[src/rtl/imem_loader_pkg.sv]
// Shared definitions for the instruction-memory loader: state encoding and stream widths.
package imem_loader_pkg;

   localparam int unsigned HdrWidth     = 16;
   localparam int unsigned WordWidth    = 32;
   localparam int unsigned BytesPerWord = WordWidth / 8;

   typedef enum logic [2:0] {
      StLenLo,
      StLenHi,
      StData,
      StWrite,
      StCheck,
      StDone,
      StError
   } state_e;

endpackage

[src/rtl/byte_assembler.sv]
// Packs a byte stream into little-endian 32-bit words; word_ready pulses in the cycle the
// fourth byte of a word is presented, with the completed word visible on word.
module byte_assembler
   import imem_loader_pkg::*;
(
   input  logic                 clk,
   input  logic                 reset,
   input  logic                 clear,
   input  logic                 byte_valid,
   input  logic [7:0]           byte_data,
   output logic [WordWidth-1:0] word,
   output logic                 word_ready
);

   logic [1:0]           cnt_q, cnt_d;
   logic [WordWidth-1:0] shift_q, shift_d;

   // Bytes enter at the top and shift down, so the first byte ends up in bits [7:0].
   always_comb begin
      cnt_d   = cnt_q;
      shift_d = shift_q;
      if (clear) begin
         cnt_d   = 2'd0;
         shift_d = '0;
      end else if (byte_valid) begin
         cnt_d   = cnt_q + 2'd1;
         shift_d = {byte_data, shift_q[WordWidth-1:8]};
      end
   end

   assign word       = {byte_data, shift_q[WordWidth-1:8]};
   assign word_ready = byte_valid && !clear && (cnt_q == 2'd3);

   always_ff @(posedge clk) begin
      if (reset) begin
         cnt_q   <= 2'd0;
         shift_q <= '0;
      end else begin
         cnt_q   <= cnt_d;
         shift_q <= shift_d;
      end
   end

endmodule

[src/rtl/imem_loader.sv]
// Boot loader: receives a length-prefixed byte stream and writes it into instruction memory,
// holding the core in reset until done. Define IMEM_LOADER_CHECKSUM_EN for a trailing XOR byte.
module imem_loader
   import imem_loader_pkg::*;
#(
   parameter logic [63:0] BASE_ADDR = 64'd0,
   parameter int unsigned MAX_WORDS = 256
) (
   input  logic                 clk,
   input  logic                 reset,
   input  logic                 start,
   input  logic                 rx_valid,
   input  logic [7:0]           rx_data,
   output logic                 rx_ready,
   output logic                 imem_we,
   output logic [63:0]          imem_addr,
   output logic [WordWidth-1:0] imem_wdata,
   output logic                 cpu_reset,
   output logic                 load_done,
   output logic                 load_error
);

`ifdef IMEM_LOADER_CHECKSUM_EN
   localparam state_e EndState = StCheck;
`else
   localparam state_e EndState = StDone;
`endif

   state_e               state_q, state_d;
   logic [HdrWidth-1:0]  len_q, len_d;
   logic [7:0]           len_lo_q, len_lo_d;
   logic [HdrWidth-1:0]  word_idx_q, word_idx_d;
   logic [63:0]          addr_q, addr_d;
   logic [WordWidth-1:0] wdata_q, wdata_d;
   logic [HdrWidth-1:0]  hdr_n;
   logic                 accept;
   logic                 restart;
   logic                 asm_valid;
   logic                 word_ready;
   logic [WordWidth-1:0] asm_word;
`ifdef IMEM_LOADER_CHECKSUM_EN
   logic [7:0]           csum_q, csum_d;
`endif

   assign rx_ready  = !reset && (state_q inside {StLenLo, StLenHi, StData, StCheck});
   assign accept    = rx_valid && rx_ready;
   assign restart   = start && (state_q inside {StDone, StError});
   assign asm_valid = accept && (state_q == StData);
   assign hdr_n     = {rx_data, len_lo_q};

   byte_assembler u_byte_assembler (
      .clk        (clk),
      .reset      (reset),
      .clear      (restart),
      .byte_valid (asm_valid),
      .byte_data  (rx_data),
      .word       (asm_word),
      .word_ready (word_ready)
   );

   always_comb begin
      state_d    = state_q;
      len_d      = len_q;
      len_lo_d   = len_lo_q;
      word_idx_d = word_idx_q;
      addr_d     = addr_q;
      wdata_d    = wdata_q;
`ifdef IMEM_LOADER_CHECKSUM_EN
      csum_d     = asm_valid ? (csum_q ^ rx_data) : csum_q;
`endif
      unique case (state_q)
         StLenLo: begin
            if (accept) begin
               len_lo_d = rx_data;
               state_d  = StLenHi;
            end
         end
         StLenHi: begin
            if (accept) begin
               len_d = hdr_n;
               if (32'(hdr_n) > MAX_WORDS) state_d = StError;
               else if (hdr_n == '0)       state_d = EndState;
               else                        state_d = StData;
            end
         end
         StData: begin
            if (word_ready) begin
               addr_d  = BASE_ADDR + {46'd0, word_idx_q, 2'b00};
               wdata_d = asm_word;
               state_d = StWrite;
            end
         end
         StWrite: begin
            word_idx_d = word_idx_q + 16'd1;
            state_d    = (word_idx_d < len_q) ? StData : EndState;
         end
         StCheck: begin
`ifdef IMEM_LOADER_CHECKSUM_EN
            if (accept) state_d = (rx_data == csum_q) ? StDone : StError;
`else
            state_d = StError;
`endif
         end
         StDone, StError: begin
            if (restart) begin
               state_d    = StLenLo;
               len_d      = '0;
               len_lo_d   = '0;
               word_idx_d = '0;
`ifdef IMEM_LOADER_CHECKSUM_EN
               csum_d     = '0;
`endif
            end
         end
         default: state_d = StLenLo;
      endcase
   end

   always_ff @(posedge clk) begin
      if (reset) begin
         state_q    <= StLenLo;
         len_q      <= '0;
         len_lo_q   <= '0;
         word_idx_q <= '0;
         addr_q     <= BASE_ADDR;
         wdata_q    <= '0;
`ifdef IMEM_LOADER_CHECKSUM_EN
         csum_q     <= '0;
`endif
      end else begin
         state_q    <= state_d;
         len_q      <= len_d;
         len_lo_q   <= len_lo_d;
         word_idx_q <= word_idx_d;
         addr_q     <= addr_d;
         wdata_q    <= wdata_d;
`ifdef IMEM_LOADER_CHECKSUM_EN
         csum_q     <= csum_d;
`endif
      end
   end

   assign imem_we    = (state_q == StWrite);
   assign imem_addr  = addr_q;
   assign imem_wdata = wdata_q;
   assign cpu_reset  = (state_q != StDone);
   assign load_done  = (state_q == StDone);
   assign load_error = (state_q == StError);

endmodule

[config.mk]
export PLATFORM = ihp-sg13g2
export DESIGN_NAME = imem_loader
export DESIGN_NICKNAME = d
export VERILOG_FILES = /design/src/rtl/imem_loader_pkg.sv /design/src/rtl/byte_assembler.sv /design/src/rtl/imem_loader.sv
export SDC_FILE = /design/constraint.sdc
export NUM_CORES = 1
export LEC_CHECK = 0
export BUFFER_PORTS_ARGS = -buffer_cell sg13g2_buf_2
export CAP_MARGIN = 10
export CORE_MARGIN = 20
export CORE_UTILIZATION = 40
export DETAILED_ROUTE_END_ITERATION = 10
export MAX_ROUTING_LAYER = Metal4
export SETUP_SLACK_MARGIN = 0.1
export SYNTH_ARGS = -nofsm -noshare
export SYNTH_HDL_FRONTEND = slang
export SYNTH_SLANG_ARGS = --single-unit
[constraint.sdc]
create_clock -name clk -period 2.2 [get_ports clk]
set_clock_uncertainty 0.2 [all_clocks]
set_input_delay 0 -clock clk [delete_from_list [all_inputs] [get_ports clk]]
set_output_delay 0 -clock clk [all_outputs]
set_load 0.01 [all_outputs]
### Yosys cells after proc, flatten, opt, wreduce, memory -nomap -nowiden

Index checks and enable logic that the tools add are counted.

| word-level totals | value |
|---|---|
| register bits | 125 |
| input bits | 12 |
| output and inout port bits | 101 |

| cells by class | value |
|---|---|
| $add $sub $neg | 2 |
| $lt $le $gt $ge | 2 |
| equality and inequality tests | 12 |
| multiplexer cells | 15 |
| reductions and logical operators | 22 |

Operator list:

| cell | number |
|---|---|
| $pmux W16 S2 | 2 |
| $mux W16 | 2 |
| $mux W3 | 7 |
| $pmux W3 S6 | 1 |
| $add A16 B1 Y16 const B | 1 |
| $gt A16 B9 Y1 const B | 1 |
| $logic_not A16 Y1 | 1 |
| $lt A16 B16 Y1 | 1 |
| $mux W8 | 2 |
| $pmux W8 S2 | 1 |
| $eq A3 B3 Y1 const B | 3 |
| $reduce_bool A2 Y1 | 4 |
| $eq A3 B2 Y1 const B | 2 |
| $logic_and A1 B1 Y1 | 6 |
| $reduce_and A3 Y1 | 2 |
| $ne A2 B1 Y1 const B | 2 |
| $ne A2 B2 Y1 const B | 2 |
| $reduce_and A2 Y1 | 2 |
| $reduce_and A4 Y1 | 1 |
| $reduce_bool A4 Y1 | 1 |
| $reduce_or A2 Y1 | 2 |
| $eq A3 B1 Y1 const B | 1 |
| $logic_not A3 Y1 | 1 |
| $ne A3 B3 Y1 const B | 1 |
| other kinds (3) | 4 |

### Logic depth before layout (Yosys ltp)

Gate-level depths: netlist of the first run.

| depth | value |
|---|---|
| depth in word-level cells | 9 |
| gate-level depth with buffers | 12 |
| gate-level depth less buffers | 9 |

### Modules after synthesis

A second synthesis of the first run with hierarchy kept.

| second synthesis, totals | value |
|---|---|
| cell total of the unflattened synthesis | 800 |
| area total of the unflattened synthesis | 11992.6 um2 |

By module, submodules not included:

| module | times used | cells an instance | area each (um2) | sequential area each (um2) |
|---|---|---|---|---|
| imem_loader | 1 | 676 | 9604.9 | 4458.0 |
| byte_assembler | 1 | 124 | 2387.8 | 1273.7 |

### Least setup slack after synthesis of the first run

OpenSTA, ideal clock, no wires.

| path | value |
|---|---|
| kind | register to register |
| start point | register word_idx_q[2] |
| end point | register state_q[0] |
| setup time | 0.121 ns |
| data arrival time | 1.403 ns |
| slack | 0.476 ns |
| stages on the path, launching flop included | 12 |
| buffers on the path | 2 |
| cells stage by stage | dfrbpq_1 > buf_8 > and4_1 > buf_4 > and4_2 > and4_1 > a21oi_2 > o21ai_1 > a21oi_1 > a21oi_2 > nand4_1 > nand3_1 |

| between the ends | value |
|---|---|
| cells in the longest elaborated chain, start to end | 4 |

Ends and longest elaborated chain:

| what | RTL line | RTL |
|---|---|---|
| from (decl) | imem_loader.sv:32 | `logic [HdrWidth-1:0] word_idx_q, word_idx_d;` |
| from (signal assigned) | imem_loader.sv:134 | `word_idx_q <= word_idx_d;` |
| $add A16 B1 Y16 | imem_loader.sv:94 | `word_idx_d = word_idx_q + 16'd1;` |
| $lt A16 B16 Y1 | imem_loader.sv:95 | `state_d = (word_idx_d < len_q) ? StData : EndState;` |
| $mux W3 | imem_loader.sv:95 |  |
| $pmux W3 S6 | imem_loader.sv:71 | `unique case (state_q)` |
| to (signal assigned) | imem_loader.sv:121 | `state_q <= StLenLo;` |
| to (signal assigned) | imem_loader.sv:131 | `state_q <= state_d;` |
| to (decl) | imem_loader.sv:29 | `state_e state_q, state_d;` |

No other way between the ends.
A chain may end at the register's enable or synchronous reset.

### Worst setup path in the final report of the first run

| path | value |
|---|---|
| start point | register word_idx_q[3] |
| end point | register state_q[1] |

Same word-level chain as after synthesis.

==> metrics.md, run 1 <==
| Metric | Value |
|---|---|
| Clock sink count | `117` |
| Layout Nets | `1082` |
| Average cell area after synthesis | `14.5 µm²` |
| Max Freq | `0.507 GHz` |
| CTS H-tree lvls | `5` |
| Max transition margin | `0.870` |
| Worst path cell trace | `and4_1 > buf_1 > nand2_1 > nand3_1 > nand3b_1 > a21o_1 > a221oi_1 > a21oi_2 > a21o_1 > nand3_1` |
| Core area | `28500 µm²` |
| Rows | `44` |
| DRT Metal2 WL | `12.3 mm` |
| Initial antenna violation count | `0` |
| Cell at the slowest stage of the critical path | `and4_1` |
| Worst setup EP type | `flop` |
| Final antenna-violating net count | `0` |
| Worst Setup Path Type | `flop to flop` |
| Maximum clock insertion buffer count | `3` |
| DR WL/cell | `22.7 µm` |
| Die Width | `212 µm` |
| Sequential share of the synthesized area | `0.487` |
| Status | `finished, violations left` |
| TNS Setup | `0 ns` |
| Unrepaired setup endpoints after global routing | `false` |
| Insertion delay to the later sink of the worst-skew pair | `0.37 ns` |
| Fin. Hold Viols | `0` |
| Number of global-route vias before repair | `6076` |
| Synth cell types | `37` |
| Share of layout cells above drive strength 1 | `0.122` |
| Maximum vdd drop | `0.00840 V` |
| Grt ovf | `0` |
| Gpl congestion | `0.713` |
| Most frequent cell after synthesis | `nand2_1` |
| # Taps | `0` |
| PostCTS Resize Cnt | `0` |
| Max-fanout violation count | `1` |
| Critical Path RT | `2.25 ns` |
| Clock slew at reported path FFs | `0.03 ns` |
| Metal3 WL post-DR | `11.7 mm` |
| Synthesized area | `11800 µm²` |
| HPWL Detailed | `18.8 mm` |
| Ranking of synthesized cells by area | `dfrbpq_1 (49%), nand2_1 (12%), a21oi_1 (9.9%)` |
| IO Port Bufs | `64` |
| Routed vias/inst | `5.39` |
| Ys flop type | `dfrbpq_1` |
| IO Count | `113` |
| CP peak stage delay | `0.29 ns` |
| Tmin final | `1.97 ns` |
| All-layer global routing usage | `0.101` |
| Largest family of logic cells by synthesized area | `simple AND/OR/NAND/NOR gates` |
| Static Leak | `0.915 µW` |
| Post-synthesis simple-gate area fraction | `0.256` |
| Pwr/cell area | `451 nW/µm²` |
| Largest net degree at the start of global routing | `17` |
| DR top layer | `Metal4` |
| Metal4 WL | `425 µm` |
| Number of fill cells | `1661` |
| CTS tree | `done` |
| First-pass DRT Iterations | `4` |
| Die height | `212 µm` |
| Routed via count | `5813` |
| DIE AREA | `44800 µm²` |
| Hold WS | `0.0424 ns` |
| Post-synthesis cell count | `810` |
| Hold WC Path Type | `primary input to flop` |
| Mux cell area share after synthesis | `0.00462` |
| Most instantiated cells after synthesis | `nand2_1 (189), a21oi_1 (129), dfrbpq_1 (117), buf_1 (90), nor2_1 (44)` |
| Total CTS buffers | `49` |
| Final Cycle Share | `0.897` |
| DRC errors left | `0` |
| Synthesis-to-layout area growth | `27.2%` |
| Initial core utilization | `0.413` |
| Max-cap violations | `0` |
| Diode count | `0` |
| Slew Viols, Final | `0` |
| Total Wirelength | `24.5 mm` |
| Drt first-iter violations | `186` |
| Synth top area share | `0.487` |
| Post-synthesis compound-gate area fraction | `0.156` |
| Worst Path Max Fanout | `8` |
| Violated checks | `max-fanout violations` |
| Warnings, synthesis | `1` |
| Clk root buf | `buf_8` |
| Flops & latches, synth | `117` |
| Type of origin of the critical path | `flop` |
| First-pass GRT wire length | `38.2 mm` |
| Synth area leader | `dfrbpq_1` |
| WP data arrival | `2.02 ns` |
| Final setup viols | `0` |
| Xor/xnor cell area share of the yosys netlist | `0.00739` |
| Worst slew pin tran | `0.327 ns` |
## path summary, 6_finish.rpt
| kind | slack (ns) | depth (start not counted) | startpoint | endpoint |
|---|---|---|---|---|
| hold reg to reg | 0.09 | 2 | imem_wdata[11] | imem_wdata[11] |
| setup reg to reg | 0.23 | 10 | word_idx_q[3] | state_q[1] |
| setup / recovery | 0.23 | 10 | word_idx_q[3] | state_q[1] |
| hold / removal | 0.04 | 4 | rx_data[3] | imem_wdata[27] |
## cell usage in the layout (no fill, tap or decap), drive strengths merged, types with 17 or more instances in the layout
cell type and instances:
inv 29, nand2 189, buf 196, tielo 48, tiehi 117, nor2 46
a21oi 132, o21ai 26, dfrbpq 117, nand2b 17, nand3 38
## sequential cells by signal, indices dropped and copies added, names as in the netlist
register and count:
word_idx_q 16, imem_addr 16, len_q 16, u_byte_assembler.cnt_q 2, imem_wdata 32, len_lo_q 8
u_byte_assembler.shift_q 24, state_q 3
## what timing repair did
item                                   4_1_cts  5_1_grt
hold buffers                                12        0
endpoints found under the hold margin       53        0
setup buffers                                0        1
setup endpoints to repair                    0        3
## critical path: cells and delay by family (launching register included)
family / cells / cell delay (ns)
AO/OA/AOI/OAI: 4 / 0.58
buffers and inverters: 1 / 0.19
flip-flops: 1 / 0.24
AND/OR/NAND/NOR: 5 / 0.65
## area by class of cell
cell class / count / area [µm²] / share of cell area
multi-input cells: 560 / 4990 / 0.333
inverters: 18 / 98.0 / 0.00654
clock inverters: 11 / 59.9 / 0.00399
tie cells: 165 / 1200 / 0.0799
repair buffers: 159 / 1410 / 0.0943
clock buffers: 49 / 1500 / 0.100
flip-flops and latches: 117 / 5730 / 0.382
## stage by stage
step / total power (µW) / cells / cell area (µm²) / util / setup slack (ns)
after floorplan: 3580 / 973 / 13000 / - / 0.476
after global placement: 3730 / 1005 / 13200 / 0.463 / 0.295
after detailed placement: 3740 / 1006 / 13200 / 0.464 / 0.297
after CTS: 6780 / 1078 / 15000 / 0.525 / 0.262
after global routing: 7000 / 1079 / 15000 / 0.526 / 0.111
final: 6760 / 1079 / 15000 / 0.526 / 0.227
## layer usage
metal / up-vias / track usage
Metal5: - / -
Metal2: 2607 / 0.166
Metal1: 3130 / -
Metal3: 76 / 0.129
Metal4: 0 / 0.000396
## report_power, final
group / switching, µW / total (µW) / internal [µW]
Sequential: 61.9 / 3070 / 3010
Combinational: 448 / 684 / 236
Clock: 847 / 3010 / 2170
Total: 1360 / 6760 / 5410
## kinds of logic (layout without fill, tap and decap cells)
group / Yosys count / after routing
multiplexers: 3 / 3
AO/OA/AOI/OAI: 189 / 189
buffers and inverters: 131 / 237
XOR/XNOR: 6 / 6
other: 2 / 165
flip-flops: 117 / 117
AND/OR/NAND/NOR: 362 / 362
(Power assumes the default switching activity.)
==> run 2, diff against run 1 <==
--- a/config.mk
+++ b/config.mk
@@ -8,7 +8,7 @@
 export BUFFER_PORTS_ARGS = -buffer_cell sg13g2_buf_2
 export CAP_MARGIN = 10
 export CORE_MARGIN = 20
-export CORE_UTILIZATION = 40
+export CORE_UTILIZATION = 41
 export DETAILED_ROUTE_END_ITERATION = 10
 export MAX_ROUTING_LAYER = Metal4
 export SETUP_SLACK_MARGIN = 0.1
==> run 2 against run 1 <==
  * The flow still finishes with violations (max-fanout violations)
  * Utilization grew 1.0 points
  * First-iteration DRC count grew 52%
  * Setup slack gained 0.061 ns
  * Global-route usage grew 0.60 points
  * Critical endpoint is now u_byte_assembler.shift_q[29]
  * Non-clock buffer count is the same
  * Register-to-register slack gained 0.06 ns
  * Combinational power grew 2%
==> metrics.md, run 2 (synthesis gave the netlist of run 1 again) <==
| Metric | Value |
|---|---|
| Maximum clock insertion buffer count | `3` |
| CP peak stage delay | `0.38 ns` |
| Hold depth | `4` |
| Maximum vdd drop | `0.00998 V` |
| Reg-to-reg startpoint | `state_q[0]` |
| Max reg flops | `32` |
| Largest net degree at the start of global routing | `17` |
| Worst Setup Path Type | `flop to flop` |
| Layout Cells excl Fill | `1079` |
| DR WL/cell | `23.3 µm` |
| Tmin final | `1.91 ns` |
| Grt ovf | `0` |
| Clk root buf | `buf_8` |
| # Taps | `0` |
| Final setup viols | `0` |
| TNS Setup | `0 ns` |
| Critical Path RT | `2.24 ns` |
| Drt first-iter violations | `282` |
| Pwr/cell area | `451 nW/µm²` |
| Area post-placement | `13100 µm²` |
| Reg2Reg Depth | `8` |
| Hold WC Path Type | `primary input to flop` |
| Hold endpoint | `imem_wdata[26]` |
| WP data arrival | `1.96 ns` |
| Most common cell after layout, fill and taps aside | `nand2_1` |
| Status | `finished, violations left` |
| Fin. Hold Viols | `0` |
| CTS tree | `done` |
| Placed cells | `997` |
| Die height | `210 µm` |
| Initial core utilization | `0.419` |
| Most frequent cells in the layout | `nand2_1 (189), a21oi_1 (129), dfrbpq_1 (117), tiehi (117)` |
| Diode count | `0` |
| Initial antenna violation count | `0` |
| First-pass GRT wire length | `39.8 mm` |
| Worst setup EP type | `flop` |
| Max transition margin | `0.898` |
| Final Cycle Share | `0.869` |
| Type of origin of the critical path | `flop` |
| Max Freq | `0.523 GHz` |
| Total Wirelength | `25.1 mm` |
| Core area | `28100 µm²` |
| Routed vias/inst | `5.38` |
| Unrepaired setup endpoints after global routing | `false` |
| IO Count | `113` |
| Layout Nets | `1082` |
| Total CTS buffers | `49` |
| Total power | `6800 µW` |
| Share of layout cells above drive strength 1 | `0.121` |
| Clock sink count | `117` |
| Clock slew at reported path FFs | `0.03 ns` |
| First-pass DRT Iterations | `4` |
| Number of global-route vias before repair | `6053` |
| DIE AREA | `43900 µm²` |
| Gpl congestion | `0.723` |
| Fin area | `15100 µm²` |
| Routed via count | `5808` |
| Static Leak | `0.887 µW` |
| HPWL Detailed | `18.9 mm` |
| Final Core Density | `0.536` |
| Max-cap violations | `0` |
| Reg2Reg Setup Slack | `0.29 ns` |
| Synthesis-to-layout area growth | `28.0%` |
| Max-fanout violation count | `1` |
| IO Port Bufs | `64` |
| Most used cell, CP | `nand2b_2` |
| All-layer global routing usage | `0.107` |
| Worst Path Max Fanout | `8` |
| CTS H-tree lvls | `5` |
| Worst r2r dst | `u_byte_assembler.shift_q[29]` |
| Slew Viols, Final | `0` |
| Insertion delay to the later sink of the worst-skew pair | `0.37 ns` |
| Worst path cell trace | `inv_1 > nor2_1 > o21ai_1 > nand2b_2 > nand2b_2 > buf_1 > a21oi_1 > dlygate4sd3_1` |
| Hold wc startpoint | `rx_data[2]` |
| Final antenna-violating net count | `0` |
| Rows | `44` |
| DRC errors left | `0` |
| Cell at the slowest stage of the critical path | `dlygate4sd3_1` |
| Die Width | `210 µm` |
| Violated checks | `max-fanout violations` |
| Worst slew pin tran | `0.257 ns` |
-- run 2: cell types whose count changed in the layout (fill, tap and decap cells not counted), sizes merged --
cell / delta
buf: -9
dlygate4sd3: +9
-- run 2: where the power goes --
group	total, µW	switching (µW)	internal, µW
Clock	3030	865	2170
Combinational	699	456	243
Sequential	3070	62.5	3010
-- run 2: per-layer routing --
metal	GRT usage	wire length (µm)	up-vias
Metal5	-	0	-
Metal4	0.000603	381	0
Metal3	0.130	11700	77
Metal2	0.184	13000	2597
Metal1	-	-	3134
-- run 2: final cells by class --
class                           instances  area [µm²]
Sequential cell                       117        5730
Timing Repair Buffer                  159        1490
Inverter                               18        98.0
Clock buffer                           49        1500
Clock inverter                         11        59.9
Tie cell                              165        1200
Multi-Input combinational cell        560        4990
Fill cell                            1631       13000
-- run 2: repair_timing --
action / in CTS / in global routing
endpoints found under the setup margin: 0 / 6
endpoints found under the hold margin: 54 / 0
setup buffers: 0 / 1
hold buffers: 21 / 0
gates resized for setup: 0 / 2
-- run 2: worst max-delay path: cells and delay by family, from the launching register on --
family	cells	cell delay (ns)
buf+inv	3	0.64
flops	1	0.27
simple gates	3	0.44
compound gates	2	0.24
-- run 2: worst max path at each step --
| stage | start | endpoint | cells after the start |
|---|---|---|---|
| 2_1_floorplan | word_idx_q[2] | state_q[0] | 11 |
| 3_3_place_gp | word_idx_q[3] | state_q[0] | 10 |
| 3_5_place_dp | word_idx_q[3] | state_q[1] | 10 |
| 4_1_cts | word_idx_q[3] | state_q[1] | 10 |
| 5_1_grt | word_idx_q[3] | state_q[2] | 9 |
| 6_report | state_q[0] | u_byte_assembler.shift_q[29] | 8 |
-- run 2: per-stage QoR --
stage	setup slack (ns)	hold WS, ns
2_1_floorplan	0.476	-0.0947
3_3_place_gp	0.303	0.0416
3_5_place_dp	0.266	0.0354
4_1_cts	0.227	0.0391
5_1_grt	0.118	0.0573
6_report	0.288	0.0540
